[src/rtl/alu_pkg.sv]
// Shared definitions for the WISC ALU shift datapath.
// Mode encodings, FSM states and width defaults.
package alu_pkg;

  localparam int SHR_DATA_W  = 16;
  localparam int SHR_SHAMT_W = 4;

  localparam logic [1:0] SHR_SRA  = 2'b00;
  localparam logic [1:0] SHR_SRL  = 2'b01;
  localparam logic [1:0] SHR_ROR  = 2'b10;
  localparam logic [1:0] SHR_PASS = 2'b11;

  typedef enum logic [1:0] {
    IDLE  = 2'd0,
    SHIFT = 2'd1,
    DONE  = 2'd2
  } shr_state_e;

endpackage

[src/rtl/shr_stage.sv]
// One fixed-weight right shift/rotate step.
// AMT is the power-of-two distance of this step.
module shr_stage
  import alu_pkg::*;
#(
  parameter int DATA_W = SHR_DATA_W,
  parameter int AMT    = 1
) (
  input  logic [DATA_W-1:0] data,
  input  logic [1:0]        mode,
  input  logic              fill,
  output logic [DATA_W-1:0] result
);

  logic [AMT-1:0] fill_bits;

  assign fill_bits = {AMT{fill}};

  // select the vacated-bit source for this mode
  always_comb begin
    result = data;
    unique case (mode)
      SHR_SRA:
        result = {fill_bits,
                  data[DATA_W-1:AMT]};
      SHR_SRL:
        result = {{AMT{1'b0}},
                  data[DATA_W-1:AMT]};
      SHR_ROR:
        result = {data[AMT-1:0],
                  data[DATA_W-1:AMT]};
      SHR_PASS:
        result = data;
      default:
        result = data;
    endcase
  end

endmodule

[src/rtl/shift_right_iter.sv]
// Iterative SRA/SRL/ROR unit, one shamt weight per cycle.
// MSB weight first; fixed SHAMT_W-cycle latency.
module shift_right_iter
  import alu_pkg::*;
#(
  parameter int DATA_W  = SHR_DATA_W,
  parameter int SHAMT_W = SHR_SHAMT_W
) (
  input  logic               clk,
  input  logic               rst_n,
  input  logic               in_valid,
  output logic               in_ready,
  input  logic [DATA_W-1:0]  in_data,
  input  logic [SHAMT_W-1:0] in_shamt,
  input  logic [1:0]         in_mode,
  output logic               out_valid,
  input  logic               out_ready,
  output logic [DATA_W-1:0]  out_data,
  output logic               out_zero,
  output logic               out_neg
);

  localparam int K_W =
    (SHAMT_W > 1) ? $clog2(SHAMT_W) : 1;
  localparam logic [K_W-1:0] K_LAST =
    K_W'(SHAMT_W - 1);

  shr_state_e         state_q;
  shr_state_e         state_d;
  logic [DATA_W-1:0]  work_q;
  logic [DATA_W-1:0]  work_d;
  logic [DATA_W-1:0]  res_q;
  logic [SHAMT_W-1:0] shamt_q;
  logic [1:0]         mode_q;
  logic               fill_q;
  logic [K_W-1:0]     k_q;
  logic               accept;
  logic               last_k;
  logic               drain;

  logic [DATA_W-1:0]  stage_out [SHAMT_W];
  logic [DATA_W-1:0]  stage_sel;

  for (genvar g = 0; g < SHAMT_W; g++) begin
    : g_stage
    shr_stage #(
      .DATA_W (DATA_W),
      .AMT    (1 << g)
    ) u_stage (
      .data   (work_q),
      .mode   (mode_q),
      .fill   (fill_q),
      .result (stage_out[g])
    );
  end

  assign in_ready  = (state_q == IDLE);
  assign out_valid = (state_q == DONE);
  assign accept    = in_ready & in_valid;
  assign drain     = out_valid & out_ready;
  assign last_k    = (k_q == '0);

  assign out_data  = res_q;
  assign out_zero  = (res_q == '0);
  assign out_neg   = res_q[DATA_W-1];

  // pick the stage of the current weight, apply if its bit is set
  always_comb begin
    stage_sel = stage_out[k_q];
    work_d    = work_q;
    if (shamt_q[k_q])
      work_d = stage_sel;
  end

  // state sequencing: accept, walk weights, hold until drained
  always_comb begin
    state_d = state_q;
    unique case (1'b1)
      (state_q == IDLE):
        if (accept) state_d = SHIFT;
      (state_q == SHIFT):
        if (last_k) state_d = DONE;
      (state_q == DONE):
        if (drain) state_d = IDLE;
      default:
        state_d = IDLE;
    endcase
  end

  // state register
  always_ff @(posedge clk) begin
    if (!rst_n)
      state_q <= IDLE;
    else
      state_q <= state_d;
  end

  // operand latch, stage counter and working register
  always_ff @(posedge clk) begin
    if (!rst_n) begin
      work_q  <= '0;
      shamt_q <= '0;
      mode_q  <= SHR_PASS;
      fill_q  <= 1'b0;
      k_q     <= K_LAST;
    end else if (accept) begin
      work_q  <= in_data;
      shamt_q <= in_shamt;
      mode_q  <= in_mode;
      fill_q  <= in_data[DATA_W-1];
      k_q     <= K_LAST;
    end else if (state_q == SHIFT) begin
      work_q  <= work_d;
      if (!last_k)
        k_q <= k_q - 1'b1;
    end
  end

  // result register: loaded on the final stage, held afterwards
  always_ff @(posedge clk) begin
    if (!rst_n)
      res_q <= '0;
    else if (state_q == SHIFT && last_k)
      res_q <= work_d;
  end

endmodule

[config.mk]
export PLATFORM = ihp-sg13g2
export DESIGN_NAME = shift_right_iter
export DESIGN_NICKNAME = d
export VERILOG_FILES = /design/src/rtl/alu_pkg.sv /design/src/rtl/shr_stage.sv /design/src/rtl/shift_right_iter.sv
export SDC_FILE = /design/constraint.sdc
export NUM_CORES = 1
export LEC_CHECK = 0
export ABC_AREA = 1
export BUFFER_PORTS_ARGS = -buffer_cell sg13g2_buf_2
export CAP_MARGIN = 25
export CORE_ASPECT_RATIO = 0.9
export CORE_MARGIN = 35
export CORE_UTILIZATION = 50
export CTS_BUF_LIST = sg13g2_buf_2 sg13g2_buf_4 sg13g2_buf_8
export CTS_CLUSTER_SIZE = 8
export DETAILED_ROUTE_END_ITERATION = 8
export HOLD_SLACK_MARGIN = 0.02
export PLACE_DENSITY = 0.78
export SYNTH_ARGS = -nofsm -noshare
export SYNTH_HDL_FRONTEND = slang
export SYNTH_SLANG_ARGS = --single-unit
[constraint.sdc]
create_clock -name clk -period 2.23 [get_ports clk]
set_input_delay 0.3345 -clock clk [delete_from_list [all_inputs] [get_ports clk]]
set_output_delay 0.3345 -clock clk [all_outputs]
set_load 0.02 [all_outputs]
======== Word-level counts from Yosys, hierarchy flattened ========
Cells that the tools add are included.
storage, ports and cells
  flip-flop bits (word level) ............. 43
  input port bits ......................... 26
  output and inout port bits .............. 20
  logic and storage cells ................. 48
operators by class
  $add $sub $neg .......................... 1
  $lt $le $gt $ge ......................... 2
  eq/ne operators ......................... 8
  multiplexer cells ....................... 16
  bitwise gates (word level) .............. 5
  reductions and logical operators ........ 9
operators by type and width
  operator                                                    number
  case mux 16 bit (4 select lines)                            4
  2-to-1 mux 16 bit                                           5
  binary-select mux 16 bit (select 2 bit)                     1
  logical NOT 16 bit                                          1
  == test 2 bit, second input constant                        3
  logical NOT 2 bit                                           3
  2-to-1 mux 2 bit                                            3
  case mux 2 bit (3 select lines)                             1
  == test 2 x 1 -> 1 bit, second input constant               2
  != test 2 x 1 -> 1 bit, second input constant               2
  greater-or-equal comparator 3 bit, second input constant    1
  less-than comparator 2 x 3 -> 1 bit, second input constant  1
  NOT 2 -> 3 bit                                              1
  AND reduction 3 bit                                         1
  AND 1 bit                                                   2
  binary-select mux 1 bit (select 2 bit)                      1
  != test 2 bit, second input constant                        1
  NOT 1 bit                                                   2
  AND reduction 2 bit                                         1
  nonzero test 2 bit                                          1
  OR reduction 2 bit                                          1
  subtractor 2 x 1 -> 2 bit, second input constant            1
  logical AND 1 bit                                           1
  2-to-1 mux 1 bit                                            1

======== Logic depth before layout (Yosys ltp) ========
Gate-level depths: netlist (run 1).
  word-level depth ........................ 8
  depth in mapped cells ................... 11
  depth with buffers taken out ............ 11

======== Modules after synthesis ========
A second synthesis (run 1) with hierarchy kept.
unflattened totals
  cells, all modules ...................... 589
  area total of the unflattened synthesis .. 6698.2 um2
by module, submodules not included
  module                          instances  cells each  area each (um2)  seq. area each (um2)
  shift_right_iter                1          384         4903.8           2106.5
  shr_stage (g_stage[3].u_stage)  1          57          562.5            0.0
  shr_stage (g_stage[2].u_stage)  1          51          431.8            0.0
  shr_stage (g_stage[1].u_stage)  1          48          404.6            0.0
  shr_stage (g_stage[0].u_stage)  1          49          395.5            0.0

======== Worst setup path after synthesis (run 1) ========
Ideal clock, no wire load.
  path type ............................... register -> register
  start point ............................. register k_q[1]
  end point ............................... register work_q[1]
  setup time .............................. 124 ps
  arrival ................................. 911 ps
  data required time ...................... 2106 ps
  path slack .............................. 1194 ps
  cell stages (with the launch flop) ...... 11
  period minus slack after synthesis ...... 1036 ps
  cell sequence ........................... dfrbpq_1 -> inv_2 -> nand2_2 -> nor2_1 -> nor2_1 -> nand2_2 -> nand2_2 -> buf_8 -> nand2_2 -> a21o_1 -> a21oi_2
between the ends
  cells in the longest elaborated chain, start to end .. 7
RTL lines
  what                                                   RTL line                 RTL
  start, declared                                        shift_right_iter.sv:36   logic [K_W-1:0] k_q;
  start signal, assigned                                 shift_right_iter.sv:115  k_q <= k_q - 1'b1;
  NOT 2 -> 3 bit (implied by the code)                   shift_right_iter.sv:69   stage_sel = stage_out[k_q];
  binary-select mux 16 bit (select 2 bit)                shift_right_iter.sv:69
  2-to-1 mux 16 bit (implied by the code) (2 in series)  shift_right_iter.sv:69
  2-to-1 mux 16 bit *                                    shift_right_iter.sv:71   if (shamt_q[k_q])
  2-to-1 mux 16 bit *                                    shift_right_iter.sv:112  end else if (state_q == SHIFT) begin
  2-to-1 mux 16 bit *                                    shift_right_iter.sv:106  end else if (accept) begin
  end signal, assigned                                   shift_right_iter.sv:107  work_q <= in_data;
  end signal, assigned                                   shift_right_iter.sv:113  work_q <= work_d;
  end, declared                                          shift_right_iter.sv:30   logic [DATA_W-1:0] work_q;
Mark *: on every way between the ends. The rest lies on a longest branch, timed or not. The select of a mux whose other input is x is not followed.
A chain may end at the register's enable or synchronous reset.

======== Worst setup path in the final report (run 1) ========
  start point ............................. register k_q[0]
  end point ............................... register work_q[6]
Same word-level chain as after synthesis.

==> results.txt, run 1 <==
Pre-antenna DRT Iters -> 4
gr usage total -> 0.0531
root buffer cell -> buf_4
post-synthesis sequential area ratio -> 0.423
vias post-DR -> 2772
vias in the first global route -> 2722
# Post-CTS Setup Buffers -> 0
f_max -> 629 MHz
largest net degree at the start of global routing -> 9
antenna cell count -> 0
cts repair resizes -> 0
Yosys cell types -> 28
RSZ-0062 raised after global routing -> false
top cell type by total area after synthesis -> dfrbpq_1
post-synth top area share -> 0.423
Setup CP Type -> flip-flop to flip-flop
CTS Hold Bufs -> 0
synth top area cells -> dfrbpq_1 (42%), nand2_1 (9.9%), o21ai_1 (8.2%), a21oi_1 (6.9%), nor2_1 (5.8%)
Worst-path clk slew -> 0.04 ns
Total Wirelength -> 11600 µm
crit end category -> flip-flop
CP Max Fanout -> 8
P per Cell Area -> 283 nW/µm²
setup violators final -> 0
post-DR wirelength/cell -> 24.0 µm
WP data required -> 2.33 ns
max-cap violations -> 0
DIE AREA -> 28900 µm²
post-route cell area -> 5870 µm²
Clock Path Buffers -> 2
Residual DRC -> 0
row count -> 24
Util after Layout -> 0.615
setup_tns -> 0 ns
initial cell density of the core -> 0.522
total CTS buffers -> 9
dpl cell area -> 5710 µm²
crit path DAT -> 1.69 ns
synth-to-layout area growth -> 17.8%
number of synthesized register bits -> 43
initial antenna violation count -> 0
share of layout cells above drive strength 1 -> 0.171
Final Hold Vio Count -> 0
Slew Limit Headroom -> 0.903
Die Span X -> 175 µm
GR Overflow Total -> 0
P_leak -> 251 nW
warnings from Yosys -> 1
max-fanout violation count -> 0
Mapped Area -> 4980 µm²
Mean Syn Cell Area -> 13.3 µm²
vias per inst -> 5.73
status -> completed
layout filler cell count -> 540
Hold Path Class -> flip-flop to flip-flop
ANT nets after route -> 0
final period utilization -> 0.713
global-route wire length before repair -> 17600 µm
Ports -> 46
Final nets -> 507
Hold Slack -> 0.304 ns
routability cong. -> 0.498
VDD IR-drop max -> 3.29 mV
fin. max-slew vios -> 0
Clock Skew -> 0.00579 ns
tap cells -> 0
Pwr Total -> 0.00166 W
Register Area -> 2110 µm²
HPWL Detailed -> 9600 µm
critical path launch point type -> flip-flop
area of the multi-input gates -> 2490 µm²
worst slew pin tran -> 0.243 ns
core area -> 9540 µm²
Die Y -> 165 µm
min cycle time layout -> 1.59 ns
CTS Sinks -> 43
CTS tree -> built
Clk Latency, worst-skew pair -> 0.23 ns
total number of H-tree levels -> 3
Initial DRC Count -> 163
Syn Inst Count -> 374
IO buf count -> 45
==> critical path: stages, from the launching register on <==
cell and delay (ns):
dfrbpq_1 0.23, buf_1 0.24, inv_8 0.06, nand2_2 0.03
nand3_1 0.11, nand2_2 0.09, buf_1 0.17, buf_1 0.21
nand3_1 0.14, nand2_2 0.05, nand2_1 0.05, a21oi_1 0.07
==> synth_stat cells <==
cell      count
buf_1        14
nor2_2        3
inv_1        26
inv_8         1
dfrbpq_1     43
xnor2_1       1
nor2b_1       6
buf_4         1
tiehi         1
and2_1        2
nand3b_1      4
a21oi_1      38
nand2b_1      2
o21ai_1      45
nor3_1        1
buf_8         2
a22oi_1      21
a21o_1        5
a21oi_2       1
nand2_2      22
buf_2         5
and4_1        1
nand2_1      68
nor3_2        1
nor2_1       40
nand3_1      15
inv_2         1
nor4_1        4
==> per-layer routing <==
metal,vias up,global-route usage,wire length [µm]
Metal1,1456,-,-
Metal2,1218,0.132,5870
Metal3,96,0.0855,5170
Metal4,2,0,552
Metal5,-,0,30
==> logic make-up after synthesis <==
family                    after synthesis  share of synthesized area
and+or+nand+nor                       169                      0.285
AOI/OAI and AO/OA                     110                      0.213
buffers and inverters                  50                     0.0754
DFF                                    43                      0.423
xor gates and xnor gates                1                    0.00291
other                                   1                    0.00146
==> final cells by class <==
| class | instances | share of cell area |
|---|---|---|
| multi-input cells | 280 | 0.425 |
| flip-flops and latches | 43 | 0.359 |
| repair buffers | 76 | 0.108 |
| tie cells | 43 | 0.0532 |
| inverters | 28 | 0.0284 |
| clock buffers | 9 | 0.0223 |
| clock inverters | 5 | 0.00464 |
==> sequential cells by signal (all words and copies together) (netlist names) <==
| register | flops |
|---|---|
| fill_q | 1 |
| shamt_q | 4 |
| out_data | 16 |
| mode_q | 2 |
| work_q | 16 |
| k_q | 2 |
| state_q | 2 |
==> report_power, final <==
group | total (W) | switching [W] | internal [W]
clock network | 0.000334 | 0.000179 | 0.000155
logic | 0.000231 | 0.000152 | 0.0000792
registers | 0.00110 | 0.0000217 | 0.00108
==> path summary, 6_finish.rpt <==
path | start | endpoint | slack (ns) | cells past startpoint
worst min-delay path | shamt_q[0] | shamt_q[0] | 0.30 | 2
worst min register to register | shamt_q[0] | shamt_q[0] | 0.30 | 2
worst max register to register | k_q[0] | work_q[6] | 0.64 | 11
worst max-delay path | k_q[0] | work_q[6] | 0.64 | 11
==> cells in the final DEF, fill, tap and decap left out <==
cell	count
buf_1	31
xnor2_1	1
nor2_2	3
inv_8	1
nor2_1	40
nand3b_1	4
nor3_1	1
and4_1	1
nand2_1	68
a21oi_2	1
nand2_2	22
and2_1	2
a21oi_1	38
buf_2	45
nor4_1	4
dfrbpq_1	43
nand2b_1	2
a22oi_1	21
nand3_1	15
o21ai_1	45
buf_4	9
inv_2	1
nor3_2	1
nor2b_1	6
inv_1	31
a21o_1	5
tiehi	43
==> through the flow <==
| step | instances | setup slack [ns] |
|---|---|---|
| final | 484 | 0.640 |
| after global routing | 484 | 0.534 |
| after CTS | 484 | 0.662 |
| after detailed placement | 470 | 0.692 |
| after global placement | 470 | 0.771 |
| after floorplan | 416 | 1.19 |
(Power assumes the default switching activity.)
==> run 2, diff against run 1 <==
- clock period: 2.23 -> 1.5 ns (I/O delays scaled with it)
==> run 2 against run 1 <==
Routed wire length grew 1.5%. Sequential power grew 48%. Critical path depth shrank 1. Largest power group unchanged. Setup slack lost 0.55 ns.
==> results.txt, run 2 (synthesis results as in run 1) <==
status -> completed
P per Cell Area -> 422 nW/µm² (+49%)
r2r setup slk -> 0.09 ns (-0.55 ns)
Clock Path Buffers -> 2 (unchanged)
Ports -> 46 (unchanged)
Int Power -> 0.00195 W (+49%)
cell family with most CP delay -> buffers and inverters
post-DR wirelength/cell -> 24.1 µm (+0.49%)
IO buf count -> 45 (unchanged)
fin. max-slew vios -> 0 (unchanged)
synth-to-layout area growth -> 18.6%
Setup CP Type -> flip-flop to flip-flop
post-placement setup slack -> 0.175 ns (-0.517 ns)
Slew Limit Headroom -> 0.904 (+0.00118)
max-fanout violation count -> 0 (unchanged)
crit end category -> flip-flop
delay of the slowest cell on the worst path -> 0.31 ns (+0.07 ns)
max-cap violations -> 0 (unchanged)
Critical Path Most Common Cell -> nand2_1
Clk Latency, worst-skew pair -> 0.24 ns (about the same)
Critical Path Slowest Stage Cell -> dfrbpq_1
Comb power frac -> 0.140 (about the same)
CTS Sinks -> 43 (unchanged)
P_leak -> 246 nW (-1.8%)
Die Y -> 165 µm (unchanged)
gr usage total -> 0.0553 (+0.00220)
CTS tree -> built
core area -> 9540 µm² (unchanged)
initial cell density of the core -> 0.522 (unchanged)
Util after Layout -> 0.619 (+0.00418)
initial antenna violation count -> 0 (unchanged)
row count -> 24 (unchanged)
largest net degree at the start of global routing -> 9 (unchanged)
CP Max Fanout -> 7 (-1)
final std cells w/o fill -> 489 (+1.0%)
Final Hold Vio Count -> 0 (unchanged)
crit path DAT -> 1.51 ns (-0.18 ns)
DIE AREA -> 28900 µm² (unchanged)
Hold Path Class -> input pin to flip-flop
CP Cell Sequence -> buf_1, buf_1, nand2_1, o21ai_1, a22oi_1, nand2_1, nand2_1, nand2_1, nand2_1, a21oi_1
hold_sp -> in_mode[0]
Hold Slack -> 0.189 ns (-0.115 ns)
most common cell after layout, fill and taps aside -> nand2_1
area of the multi-input gates -> 2490 µm² (unchanged)
GR Overflow Total -> 0 (unchanged)
global-route wire length before repair -> 18100 µm (+2.7%)
vias in the first global route -> 2820 (+3.6%)
RSZ-0062 raised after global routing -> false
final period utilization -> 0.940 (+0.227)
tap cells -> 0 (unchanged)
WP data required -> 1.60 ns (-0.73 ns)
root buffer cell -> buf_4
NetSw -> 0.000545 W (+55%)
Final nets -> 512 (+0.99%)
WHS Path Cells -> 3 (+1)
final worst slack -> 0.0902 ns (-0.550 ns)
critical path launch point type -> flip-flop
cts repair resizes -> 0 (unchanged)
CTS Hold Bufs -> 0 (unchanged)
Residual DRC -> 0 (unchanged)
clock share of power -> 0.207 (+0.006)
worst slew pin tran -> 0.240 ns (-0.00295 ns)
CP bufs+invs -> 2 (-2)
setup violators final -> 0 (unchanged)
placed cells -> 475 (+1.1%)
Reg2Reg Capture Point -> work_q[14]
vias post-DR -> 2848 (+2.7%)
# Post-CTS Setup Buffers -> 0 (unchanged)
Clock Skew -> 0.0114 ns (+0.00557 ns)
share of layout cells above drive strength 1 -> 0.174 (+0.00234)
HPWL Detailed -> 9670 µm (+0.71%)
min cycle time layout -> 1.41 ns (-0.180 ns)
Net Sw Frac -> 0.218 (+0.00659)
Reg2Reg Launch Point -> k_q[0]
total CTS buffers -> 9 (unchanged)
worst-case reg-to-reg path depth -> 10 (-1)
vias per inst -> 5.82 (+1.7%)
Hold Path End -> mode_q[0]
layout filler cell count -> 542 (+0.37%)
antenna cell count -> 0 (unchanged)
sequential power share -> 0.654 (-0.006)
Die Span X -> 175 µm (unchanged)
Worst-path clk slew -> 0.05 ns (about the same)
total number of H-tree levels -> 3 (unchanged)
Total Wirelength -> 11800 µm (+1.5%)
ANT nets after route -> 0 (unchanged)
most frequent cells in the layout -> nand2_1 (68), buf_2 (47), o21ai_1 (45)
setup_tns -> 0 ns (unchanged)
routability cong. -> 0.492 (-1.1%)
Register Area -> 2110 µm² (unchanged)
f_max -> 709 MHz (+13%)
Pre-antenna DRT Iters -> 4 (unchanged)
Initial DRC Count -> 117 (-28%)
VDD IR-drop max -> 14.6 mV (+340%)
==> run 2: worst reg2reg max path: cells and delay by family (launching register included) <==
family,cells,stage delay [ns]
AO/OA/AOI/OAI,3,0.22
buffers and inverters,2,0.39
flip-flops,1,0.31
AND/OR/NAND/NOR,5,0.35
==> run 2: through the flow <==
stage	cell area (µm²)	total power, W
3_5_place_dp	5750	0.00199
3_3_place_gp	5750	0.00198
5_1_grt	5910	0.00259
4_1_cts	5910	0.00250
2_1_floorplan	5290	0.00188
6_report	5910	0.00250
==> run 2: per-layer routing <==
layer / part of all wire / vias to the layer above / wire length, µm / global-route usage
Metal1: - / 1470 / - / -
Metal2: 0.50 / 1263 / 5940 / 0.136
Metal3: 0.45 / 113 / 5330 / 0.0901
Metal4: 0.044 / 2 / 519 / 0.000155
Metal5: 0.00034 / - / 4 / 0
==> run 2: final cells by class <==
class | count | area share
tie | 43 | 0.0528
clock buffer | 9 | 0.0221
sequential | 43 | 0.357
clock inverter | 5 | 0.00461
inverter | 28 | 0.0283
timing repair buffer | 81 | 0.114
multi-input combinational | 280 | 0.422
==> run 2: worst max-delay path by stage <==
stage	startpoint	end	slack, ns	depth (start not counted)
floorplan	k_q[1]	work_q[1]	0.46	10
global placement	k_q[0]	work_q[14]	0.21	10
detailed placement	k_q[0]	work_q[14]	0.17	10
CTS	k_q[0]	work_q[14]	0.14	10
global route	k_q[0]	work_q[14]	0.01	10
finish	k_q[0]	work_q[14]	0.09	10
==> run 2: power by group through the flow <==
stage	Clock (W)	Sequential, W	Combinational, W
final	0.000516	0.00163	0.000348
after global routing	0.000571	0.00163	0.000385
after CTS	0.000525	0.00163	0.000342
after detailed placement	0	0.00165	0.000339
after global placement	0	0.00165	0.000333
after floorplan	0	0.00164	0.000245
==> run 3, diff against run 2 <==
- GPL_TIMING_DRIVEN: default -> 0
==> run 3 against run 2 <==
Clock skew shrank 0.0040 ns. Die area is the same. Largest cell class unchanged. Sequential power is essentially flat. Via count grew 3.3%. Routed wire length grew 3.9%. Non-clock buffer count grew 12. Largest power group unchanged. Combinational power grew 9.2%. Highest routed layer unchanged.
==> results.txt, run 3 (synthesis results as in run 1) <==
status -> completed
global-route wire length before repair -> 18400 µm (+1.6%)
row count -> 24 (unchanged)
antenna cell count -> 0 (unchanged)
most common cell after layout, fill and taps aside -> nand2_1
VDD IR-drop max -> 4.98 mV (-66%)
P per Cell Area -> 415 nW/µm² (-1.7%)
Metal3 routed WL -> 5380 µm (+0.96%)
CP Depth -> 13 (+3)
Metal2 wire length -> 6150 µm (+3.6%)
Metal4 wire length -> 669 µm (+29%)
Clock Skew -> 0.00739 ns (-0.00397 ns)
Clk Latency, worst-skew pair -> 0.23 ns (about the same)
Worst-path clk slew -> 0.04 ns (about the same)
worst-case reg-to-reg path depth -> 13 (+3)
delay of the slowest cell on the worst path -> 0.19 ns (-0.12 ns)
cell family with most CP delay -> buffers and inverters
CTS Hold Bufs -> 0 (unchanged)
HPWL Detailed -> 10200 µm (+5.1%)
WP data required -> 1.61 ns (about the same)
Slew Limit Headroom -> 0.913 (+0.00839)
largest net degree at the start of global routing -> 9 (unchanged)
max-cap violations -> 0 (unchanged)
Pwr Total -> 0.00251 W (+0.72%)
synth-to-layout area growth -> 21.5%
Initial DRC Count -> 172 (+47%)
min cycle time layout -> 1.42 ns (+0.00629 ns)
Reg2Reg Launch Point -> k_q[0]
CP bufs+invs -> 6 (+4)
setup violators final -> 0 (unchanged)
Reg2Reg Capture Point -> work_q[14]
total CTS buffers -> 9 (unchanged)
share of layout cells above drive strength 1 -> 0.194 (+0.0198)
Setup CP Type -> flip-flop to flip-flop
post-DR wirelength/cell -> 24.5 µm (+1.4%)
P_leak -> 241 nW (-2.1%)
root buffer cell -> buf_4
GR Overflow Total -> 0 (unchanged)
most frequent cells in the layout -> nand2_1 (68), buf_2 (56), o21ai_1 (45)
Die Span X -> 175 µm (unchanged)
RSZ-0062 raised after global routing -> false
WHS Path Cells -> 3 (unchanged)
initial cell density of the core -> 0.522 (unchanged)
vias per inst -> 5.87 (+0.83%)
Hold Path Class -> input pin to flip-flop
DIE AREA -> 28900 µm² (unchanged)
tap cells -> 0 (unchanged)
setup_tns -> 0 ns (unchanged)
routability cong. -> 0.495 (+0.61%)
f_max -> 706 MHz (-0.44%)
Pre-antenna DRT Iters -> 4 (unchanged)
gr usage total -> 0.0561 (+0.000845)
fin. max-slew vios -> 0 (unchanged)
Total Wirelength -> 12300 µm (+3.9%)
Final nets -> 524 (+2.3%)
critical path launch point type -> flip-flop
core area -> 9540 µm² (unchanged)
worst slew pin tran -> 0.219 ns (-0.0210 ns)
vias in the first global route -> 2838 (+0.64%)
crit path from -> k_q[0]
CP Cell Sequence -> buf_8, inv_8, buf_2, nand2_2, nand3_1, nand2_2, buf_1, buf_4, buf_2, nand2_1, nand2_1, nand2_1, a21oi_1
Die Y -> 165 µm (unchanged)
CTS tree -> built
crit path DAT -> 1.52 ns (about the same)
final period utilization -> 0.944 (+0.00419)
Residual DRC -> 0 (unchanged)
Final Hold Vio Count -> 0 (unchanged)
ANT nets after route -> 0 (unchanged)
vias post-DR -> 2942 (+3.3%)
Critical Path Sink -> work_q[14]
CP Max Fanout -> 8 (+1)
Util after Layout -> 0.635 (+0.0150)
initial antenna violation count -> 0 (unchanged)
r2r setup slk -> 0.08 ns (about the same)
total number of H-tree levels -> 3 (unchanged)
Critical Path Most Common Cell -> nand2_1
CTS Sinks -> 43 (unchanged)
crit end category -> flip-flop
Ports -> 46 (unchanged)
IO buf count -> 45 (unchanged)
Clock Path Buffers -> 2 (unchanged)
Critical Path Slowest Stage Cell -> dfrbpq_1
layout filler cell count -> 534 (-1.5%)
max-fanout violation count -> 0 (unchanged)
run 3: changes by cell type in the layout (fill, tap and decap cells not counted), sizes merged:
cell	before	now
buf	90	102
run 3: area by class of cell:
| cell class | instances | area [µm²] | share of cell area |
|---|---|---|---|
| buffer | 22 | 209 | 0.0345 |
| timing repair buffer | 71 | 608 | 0.100 |
| sequential | 43 | 2110 | 0.348 |
| clock buffer | 9 | 131 | 0.0216 |
| clock inverter | 5 | 27.2 | 0.00450 |
| multi-input combinational | 280 | 2490 | 0.412 |
| tie | 43 | 312 | 0.0516 |
| inverter | 28 | 167 | 0.0276 |
run 3: metal layers:
| layer | share of wire | vias to the layer above | global-route usage |
|---|---|---|---|
| Metal3 | 0.44 | 123 | 0.0893 |
| Metal5 | 0.0042 | - | 0.000362 |
| Metal1 | - | 1493 | - |
| Metal2 | 0.50 | 1320 | 0.139 |
| Metal4 | 0.055 | 6 | 0.00201 |
run 3: what timing repair did:
action | in CTS | in global routing
endpoints found under the setup margin | 17 | 26
gates resized for setup | 3 | 3
gates cloned | 0 | 0
setup buffers | 1 | 3
pin swaps | 2 | 0
run 3: per-stage QoR:
| stage | std cells | setup WS, ns | cell area [µm²] | hold WS (ns) |
|---|---|---|---|---|
| after global placement | 461 | 0.178 | 5690 | 0.288 |
| after global routing | 501 | 0.0196 | 6050 | 0.174 |
| after floorplan | 416 | 0.464 | 5290 | 0.269 |
| after detailed placement | 483 | -0.152 | 5850 | 0.295 |
| after CTS | 498 | 0.00435 | 6020 | 0.179 |
| final | 501 | 0.0839 | 6050 | 0.196 |
run 3: where the power goes:
group          total, W  switching [W]  internal (W)
logic          0.000380       0.000241      0.000139
clock network  0.000503       0.000272      0.000231
registers       0.00163      0.0000313       0.00160
run 3: worst min path at each step:
| stage | slack, ns | to | from |
|---|---|---|---|
| after detailed placement | 0.30 | shamt_q[0] | shamt_q[0] |
| after CTS | 0.18 | state_q[1] | out_ready |
| after global placement | 0.29 | shamt_q[0] | shamt_q[0] |
| final | 0.20 | state_q[1] | out_ready |
| after floorplan | 0.27 | shamt_q[3] | shamt_q[3] |
| after global routing | 0.17 | state_q[1] | out_ready |
run 3: worst min-delay path, stage by stage:
cell and delay (ns):
buf_2 0.05, nand2b_1 0.06, a21oi_1 0.05
